$ cat config.mk
export PLATFORM = asap7
export DESIGN_NAME = regfile_write_arbiter
export DESIGN_NICKNAME = d
export VERILOG_FILES = /design/src/rtl/regfile_write_arbiter.sv
export SDC_FILE = /design/constraint.sdc
export NUM_CORES = 1
export LEC_CHECK = 0
export BUFFER_PORTS_ARGS = -buffer_cell BUFx2_ASAP7_75t_R
export CELL_PAD_IN_SITES_DETAIL_PLACEMENT = 1
export CELL_PAD_IN_SITES_GLOBAL_PLACEMENT = 1
export CORE_ASPECT_RATIO = 0.6
export CORE_MARGIN = 1
export CORE_UTILIZATION = 30
export CORNER = WC
export DETAILED_ROUTE_END_ITERATION = 6
export PLACE_DENSITY = 0.87
export SYNTH_ARGS = -nofsm -noshare
export SYNTH_HDL_FRONTEND = slang
export SYNTH_SLANG_ARGS = --single-unit
$ cat constraint.sdc
# times in ps, capacitances in fF
create_clock -name clk_i -period 603 [get_ports clk_i]
set_clock_uncertainty 10 [all_clocks]
set_input_delay 180.9 -clock clk_i [delete_from_list [all_inputs] [get_ports clk_i]]
set_output_delay 180.9 -clock clk_i [all_outputs]
set_load 0.5 [all_outputs]
$ cat src/rtl/regfile_write_arbiter.sv
// ---------------------------------------------------------------------------
// regfile_write_arbiter
//
// Shares the single write port of a register file among four requesters.
// Arbitration is round-robin. The port outputs are registered, so a request
// sampled at one rising edge appears as a write in the following cycle.
//
// Handshake (valid/ready): req_i[i] is "valid" for requester i. grant_o[i]
// is the "accepted" indication and is seen one cycle after the winning edge.
// While req_i[i] is high, addrN_i/dataN_i must not change until grant_o[i]
// has been seen high. In the cycle after that, the requester either drops
// req_i[i] or presents its next write. A requester is masked for one cycle
// after each grant. This stops a held request from being written twice and
// limits a continuously requesting master to one write every other cycle.
//
// Writes that target the top register (all ones) are still granted and
// consumed. They are not committed: RegWrite_o stays low and dropped_o
// pulses instead.
//
// Ports
//   clk_i            clock; all state changes on the rising edge
//   reset_i          synchronous, active-high reset
//   req_i[3:0]       per-requester write request
//   addr0_i..addr3_i destination register of requester 0..3
//   data0_i..data3_i write data of requester 0..3
//   grant_o[3:0]     one-hot (or zero) grant for the write issued this cycle
//   RegWrite_o       register-file write enable
//   WriteRegister_o  register-file write address
//   WriteData_o      register-file write data
//   dropped_o        granted write targeted the top register and was discarded
//   dbg_ptr_o        current round-robin priority pointer (debug visibility)
// ---------------------------------------------------------------------------
module regfile_write_arbiter #(
    parameter int WIDTH = 64,
    parameter int ADDR  = 5
) (
    input  logic             clk_i,
    input  logic             reset_i,
    input  logic [3:0]       req_i,
    input  logic [ADDR-1:0]  addr0_i,
    input  logic [ADDR-1:0]  addr1_i,
    input  logic [ADDR-1:0]  addr2_i,
    input  logic [ADDR-1:0]  addr3_i,
    input  logic [WIDTH-1:0] data0_i,
    input  logic [WIDTH-1:0] data1_i,
    input  logic [WIDTH-1:0] data2_i,
    input  logic [WIDTH-1:0] data3_i,
    output logic [3:0]       grant_o,
    output logic             RegWrite_o,
    output logic [ADDR-1:0]  WriteRegister_o,
    output logic [WIDTH-1:0] WriteData_o,
    output logic             dropped_o,
    output logic [1:0]       dbg_ptr_o
);

    // Address of the register that is never written.
    localparam logic [ADDR-1:0] DROP_ADDR = '1;

    logic [1:0]       ptr_q,      ptr_d;
    logic [3:0]       grant_q,    grant_d;
    logic             regwrite_q, regwrite_d;
    logic             dropped_q,  dropped_d;
    logic [ADDR-1:0]  wreg_q,     wreg_d;
    logic [WIDTH-1:0] wdata_q,    wdata_d;

    logic [ADDR-1:0]  addr_sel [4];
    logic [WIDTH-1:0] data_sel [4];
    logic [3:0]       eligible;
    logic             found;
    logic [1:0]       win;
    logic [1:0]       idx;

    assign addr_sel[0] = addr0_i;
    assign addr_sel[1] = addr1_i;
    assign addr_sel[2] = addr2_i;
    assign addr_sel[3] = addr3_i;
    assign data_sel[0] = data0_i;
    assign data_sel[1] = data1_i;
    assign data_sel[2] = data2_i;
    assign data_sel[3] = data3_i;

    // Winner selection. Requesters are scanned from ptr upward, with mod-4
    // wraparound coming from the 2-bit add. The requester that holds the
    // current grant is masked for this cycle.
    always_comb begin
        eligible = req_i & ~grant_q;
        found    = 1'b0;
        win      = ptr_q;
        idx      = ptr_q;
        for (int k = 0; k < 4; k++) begin
            idx = ptr_q + 2'(k);
            if (!found && eligible[idx]) begin
                found = 1'b1;
                win   = idx;
            end
        end
    end

    // Next-state and next-output logic. With no winner, the port is idle and
    // ptr holds its value.
    always_comb begin
        ptr_d      = ptr_q;
        grant_d    = 4'b0000;
        regwrite_d = 1'b0;
        dropped_d  = 1'b0;
        wreg_d     = '0;
        wdata_d    = '0;
        if (found) begin
            ptr_d      = win + 2'd1;
            grant_d    = 4'b0001 << win;
            wreg_d     = addr_sel[win];
            wdata_d    = data_sel[win];
            regwrite_d = (addr_sel[win] != DROP_ADDR);
            dropped_d  = (addr_sel[win] == DROP_ADDR);
        end
    end

    // Reset overrides arbitration. A grant won at a reset edge is lost, and
    // the requester must retry.
    always_ff @(posedge clk_i) begin
        if (reset_i) begin
            ptr_q      <= 2'd0;
            grant_q    <= 4'b0000;
            regwrite_q <= 1'b0;
            dropped_q  <= 1'b0;
            wreg_q     <= '0;
            wdata_q    <= '0;
        end else begin
            ptr_q      <= ptr_d;
            grant_q    <= grant_d;
            regwrite_q <= regwrite_d;
            dropped_q  <= dropped_d;
            wreg_q     <= wreg_d;
            wdata_q    <= wdata_d;
        end
    end

    assign grant_o         = grant_q;
    assign RegWrite_o      = regwrite_q;
    assign WriteRegister_o = wreg_q;
    assign WriteData_o     = wdata_q;
    assign dropped_o       = dropped_q;
    assign dbg_ptr_o       = ptr_q;

endmodule

==> results_dict.tcl, run 1 <==
set metrics [dict create \
    hold_viol_final 0 \
    critPathLaunch "grant_o[2]$_SDFF_PP0_" \
    maxSlewHeadroom_pct 36.2 \
    io_buffers 358 \
    m3_length_um 881 \
    antenna_violating_nets_post_route 0 \
    crit_path_max_fanout 23 \
    pin_count_of_the_biggest_net_entering_global_routing 37 \
    synth.distinct_cells 27 \
    route.detailed.wl_per_inst_um 2.46 \
    chipHeight_um 13.1 \
    max-vdd-ir-drop_v 0.00228 \
    initial_utilization_pct 30.8 \
    leakage_nw 1090 \
    timing.critical_path.arrival_ps 568 \
    routed-wl-m4_um 449 \
    path_delay_family "simple AND/OR/NAND/NOR gates" \
    nets 1138 \
    clock-sinks 77 \
    max_cap_violations 0 \
    cts.clk_slew.worst_paths_ps 41 \
    drt-pass1-iter-count 6 \
    routed_wl_um 2310 \
    yosys_warnings 1 \
    grt_usage_pct 10.3 \
    boundaryPins 359 \
    final_min_period_over_clock_period_pct 83.9 \
    gr-total-overflow 0 \
    syn_inst 500 \
    timing.fmax_mhz 1980 \
    hold_start "data1_i[6]" \
    synth_area_leaders "DFFHQNx1 (37%), AO21x1 (15%), AO22x1 (10%)" \
    rsz_0062_raised_after_global_routing "no" \
    fin_tns_setup_ps 0 \
    syn_nets 782 \
    drt-m2-wl_um 784 \
    finalSetupViolCount 0 \
    worstMarginPinSlew_ps 204 \
    cts.repair_timing.setup_buffer_count 0 \
    r2r-start "grant_o[2]$_SDFF_PP0_" \
    area_of_the_mapped_netlist_sq_um 61.2 \
    synth.yosys.seq_area_share_pct 36.7 \
    synthToLayoutAreaGrowth_pct 49.5 \
    grt_first_pass_wirelength_um 3360 \
    gpl.final_weighted_congestion 0.569 \
    period_minus_slack_ps 506 \
    cts_root_buf "BUFx4" \
    timing_max_transition_violations_final 0 \
    diode_insertion_count_for_antenna_repair 0 \
    cp_num_buf_inv 1 \
    layout-drive-gt1-share_pct 54.0 \
    layout_commonest_cell "BUFx2" \
    n_fill_cell 1478 \
    worstSetupEndpointType "register" \
    timing_worst_setup_path_type "register to register" \
    synth_top_area_share_pct 36.7 \
    grt_pass1_vias 6362 \
    fp.dieArea_sq_um 267 \
    rows 40 \
    fin_util_pct 46.1 \
    detailroute.via_count 6332 \
    clock_h_tree_levels 3 \
    holdBufCountCts 0 \
    path_type_of_the_worst_min_delay_path "input pin to register" \
    stdcell_count 941 \
    cts_buf_count 9 \
    drc 0 \
    numPlacedInstances 925 \
    worst_path_max_delay_cell "DFFHQNx1" \
    core_sq_um 198 \
    place_hpwl_um 1940 \
    cp_slowest_stage_delay_ps 108 \
    post_cts.resized_instances 0 \
    worst-endpoint-required_ps 665 \
    power.density_nw_per_um2 8660 \
    dr.first_iter.drc_count 113 \
    postSynthAreaPerCell_sq_um 0.122 \
    cp_cell_sequence "NAND2x1 > AO32x1 > AO21x2 > BUFx6f > AND3x1 > AOI211x1 > OR4x1 > NOR3x1" \
    timing.critical_path.from_type "register" \
    mostFrequentLayoutCells "BUFx2 (374), AO21x1 (107), DFFHQNx1 (77), INVx1 (77), AO22x1 (48)" \
    cell_type_with_the_largest_total_area_after_synthesis "DFFHQNx1" \
    clock_tree_from_tritoncts "done" \
    clock_latency_ps 93 \
    run_status "complete, no violations" \
    postSynthRegisterBits 77 \
    cts_buffer_depth 2 \
    worst_reg_to_reg_setup_slack_ps 97 \
    die_extent_in_x_um 20.4 \
    post_drt_via_cell_ratio 6.73 \
]
[state kept, by name, summed over array words and instances, names as in the netlist]
register,count
RegWrite_o,1
WriteData_o,64
WriteRegister_o,5
dbg_ptr_o,2
dropped_o,1
grant_o,4
[worst paths after layout]
check | end | cells past startpoint
max | dropped_o$_SDFF_PP0_ | 8
min | WriteData_o[6]$_SDFF_PP0_ | 2
max reg2reg | dropped_o$_SDFF_PP0_ | 8
min reg2reg | dbg_ptr_o[1]$_SDFFE_PP0P_ | 2
[area by class of cell]
type / instances / area [sq um] / area share [%]
Tap cell: 80 / 2.33 / 2.55
Multi-Input combinational cell: 302 / 31.8 / 34.8
Clock buffer: 14 / 2.27 / 2.49
Clock inverter: 2 / 0.175 / 0.191
Inverter: 79 / 3.48 / 3.81
Timing Repair Buffer: 387 / 28.9 / 31.6
Sequential cell: 77 / 22.5 / 24.6
[cells by family after synthesis]
kind of cell	count (synthesis)	synth area share, %
buffers and inverters	121	11.2
DFF	77	36.7
AOI/OAI and AO/OA	203	36.9
and+or+nand+nor	99	15.2
[through the flow]
stage / worst slack, ps / cell area, sq um / power (W) / hold slack, ps
final: 97.4 / 91.4 / 0.000792 / 103
after global routing: 81.3 / 91.4 / 0.000827 / 93.8
after CTS: 101 / 91.4 / 0.000799 / 97.4
after detailed placement: 0.587 / 89.0 / 0.000698 / 115
after global placement: 4.61 / 89.0 / 0.000693 / 112
after floorplan: 34.6 / 61.2 / 0.000559 / 104
[report_power, final]
| part | switching (W) | internal, W | leakage (nW) |
|---|---|---|---|
| Clock | 0.0000437 | 0.0000605 | 46.9 |
| Sequential | 0.0000194 | 0.000228 | 216 |
| Combinational | 0.000199 | 0.000240 | 826 |
[routing by layer]
layer  share of wire (%)  global-route usage [%]  vias up
M1                     -                       -     2481
M2                    34                    20.7     3066
M3                    38                    17.0      582
M4                    19                    8.82      203
M5                   8.5                    4.71        0
M6                     0                       0        0
M7                     0                       0        -
[cell usage after synthesis]
| cell | number |
|---|---|
| NAND3x1 | 2 |
| BUFx6f | 3 |
| NOR3x1 | 4 |
| AO32x1 | 22 |
| AND4x1 | 2 |
| BUFx3 | 7 |
| OR4x1 | 3 |
| AND3x1 | 28 |
| AND2x2 | 41 |
| AO21x2 | 1 |
| BUFx2 | 32 |
| DFFHQNx1 | 77 |
| AO22x1 | 48 |
| AOI211x1 | 8 |
| OR3x1 | 1 |
| INVx1 | 77 |
| AND2x4 | 1 |
| OA21x2 | 2 |
| AO211x2 | 1 |
| OR2x2 | 1 |
| AOI22x1 | 2 |
| AO21x1 | 107 |
| INVx2 | 2 |
| NAND2x2 | 1 |
| AO222x2 | 12 |
| NOR2x1 | 4 |
| NAND2x1 | 11 |
No activity file was read; power rests on OpenSTA's default activity.
==> run 2: changes to the inputs <==
--- a/config.mk
+++ b/config.mk
@@ -10,10 +10,10 @@
 export CELL_PAD_IN_SITES_GLOBAL_PLACEMENT = 1
 export CORE_ASPECT_RATIO = 0.6
 export CORE_MARGIN = 1
-export CORE_UTILIZATION = 30
+export CORE_UTILIZATION = 27
 export CORNER = WC
 export DETAILED_ROUTE_END_ITERATION = 6
-export PLACE_DENSITY = 0.87
+export PLACE_DENSITY = 0.83
 export SYNTH_ARGS = -nofsm -noshare
 export SYNTH_HDL_FRONTEND = slang
 export SYNTH_SLANG_ARGS = --single-unit
==> constraint.sdc (replaced) <==
# times in ps, capacitances in fF
create_clock -name clk_i -period 410 [get_ports clk_i]
set_clock_uncertainty 10 [all_clocks]
set_input_delay 123 -clock clk_i [delete_from_list [all_inputs] [get_ports clk_i]]
set_output_delay 123 -clock clk_i [all_outputs]
set_load 0.5 [all_outputs]
==> results_dict.tcl, run 2 (synthesis gave the netlist of run 1 again) <==
set metrics [dict create \
    gr-total-overflow 0 \
    gpl.final_weighted_congestion 0.579 \
    boundaryPins 359 \
    postLayoutSetupSlackWorst_ps -95.9 \
    route.detailed.wl_per_inst_um 2.64 \
    m3_length_um 949 \
    routed-wl-m4_um 502 \
    detailroute.via_count 6749 \
    path_type_of_the_worst_min_delay_path "input pin to register" \
    cts_buffer_depth 2 \
    cp_slowest_stage_delay_ps 104 \
    diode_insertion_count_for_antenna_repair 0 \
    drt-pass1-iter-count 4 \
    chipHeight_um 13.7 \
    failed_checks "negative setup slack" \
    finalSetupViolCount 80 \
    post_drt_via_cell_ratio 6.85 \
    rows 42 \
    synthToLayoutAreaGrowth_pct 61.4 \
    clock_tree_from_tritoncts "done" \
    nets 1178 \
    period_minus_slack_ps 506 \
    rsz_0062_raised_after_global_routing "yes" \
    final_min_period_over_clock_period_pct 123 \
    place_hpwl_um 2060 \
    max-vdd-ir-drop_v 0.00407 \
    power.density_nw_per_um2 13100 \
    grt_pass1_vias 6613 \
    antenna_violating_nets_post_route 0 \
    initial_utilization_pct 27.8 \
    crit_path_max_fanout 12 \
    cts.clk_slew.worst_paths_ps 40 \
    clock_h_tree_levels 3 \
    fin_tns_setup_ps -6364 \
    worstMarginPinSlew_ps 93.2 \
    timing.critical_path.from_type "register" \
    clock_latency_ps 97 \
    n_fill_cell 1554 \
    timing.critical_path.arrival_ps 571 \
    place_worst_setup_slack_ps -137 \
    die_extent_in_x_um 21.4 \
    run_status "finished, violations left" \
    grt_usage_pct 10.5 \
    worst_path_max_delay_cell "DFFHQNx1" \
    layout-drive-gt1-share_pct 60.6 \
    drc 0 \
    max_cap_violations 0 \
    fp.dieArea_sq_um 293 \
    cts_root_buf "BUFx4" \
    maxSlewHeadroom_pct 70.9 \
    routed_wl_um 2600 \
    io_buffers 358 \
    cts_buf_count 9 \
    cp_cell_sequence "BUFx3 > NAND3x1 > AO32x1 > BUFx3 > AO211x2 > AND3x4 > BUFx12f > AO22x2 > AO21x1" \
    worstSetupEndpointType "register" \
    cpMostUsedCell "BUFx3" \
    dr.first_iter.drc_count 138 \
    hold_viol_final 0 \
    timing_worst_setup_path_type "register to register" \
    worst-endpoint-required_ps 475 \
    largest_reg_flops 64 \
    leakage_nw 1300 \
    timing.fmax_mhz 1980 \
    grt_first_pass_wirelength_um 3680 \
    pin_count_of_the_biggest_net_entering_global_routing 31 \
    layout_commonest_cell "BUFx2" \
    core_sq_um 220 \
    drt-m2-wl_um 951 \
    clock-sinks 77 \
    timing_max_transition_violations_final 0 \
    mostFrequentLayoutCells "BUFx2 (373), AO21x1 (105), DFFHQNx1 (77)" \
]
-- run 2: repair_timing --
| item | CTS | global route |
|---|---|---|
| hold buffers | 0 | 0 |
| setup buffers | 11 | 5 |
| pin swaps | 18 | 15 |
| setup endpoints to repair | 82 | 83 |
| resized for setup | 74 | 34 |
| gates cloned | 6 | 2 |
-- run 2: layer usage --
metal  GRT usage [%]  part of all wire (%)
M7                 0                     0
M6                 0                     0
M5              4.37                   7.4
M4              9.20                    19
M3              16.6                    37
M2              21.9                    37
-- run 2: layout make-up --
cell class	count	area [sq um]	share of cell area, %
repair buffers	426	34.2	34.6
multi-input cells	303	34.1	34.5
flip-flops and latches	77	22.5	22.7
inverters	79	3.53	3.57
well taps	84	2.45	2.48
clock buffers	13	1.75	1.77
clock inverters	3	0.277	0.281
-- run 2: worst max-delay path, delay by kind of cell (launching register included) --
kind                   cells  cell delay [ps]
AO/OA/AOI/OAI              4              159
buffers and inverters      3              110
flip-flops                 1              104
AND/OR/NAND/NOR            2               91
-- run 2: path summary, 6_finish.rpt --
path                             start                          to  slack (ps)  cells past startpoint
min                        data1_i[16]  WriteData_o[16]$_SDFF_PP0_          43                      2
max reg2reg      grant_o[2]$_SDFF_PP0_  WriteData_o[50]$_SDFF_PP0_         -96                      9
max              grant_o[2]$_SDFF_PP0_  WriteData_o[50]$_SDFF_PP0_         -96                      9
min reg2reg  dbg_ptr_o[1]$_SDFFE_PP0P_   dbg_ptr_o[1]$_SDFFE_PP0P_         181                      5
-- run 2: stage by stage --
step / total power, W / cell area (sq um) / cells / hold WS [ps] / util [%]
floorplan: 0.000865 / 63.3 / 500 / 104 / -
global placement: 0.00107 / 92.2 / 952 / 132 / 42.0
detailed placement: 0.00108 / 92.2 / 952 / 133 / 42.0
CTS: 0.00128 / 97.6 / 982 / 37.9 / 44.4
global route: 0.00135 / 98.7 / 985 / 32.5 / 44.9
finish: 0.00129 / 98.7 / 985 / 42.6 / 44.9
-- run 2: report_power, final --
part	internal, W	switching [W]	total, W
combinational	0.000454	0.000338	0.000794
clock	0.0000666	0.0000660	0.000133
sequential	0.000335	0.0000269	0.000362
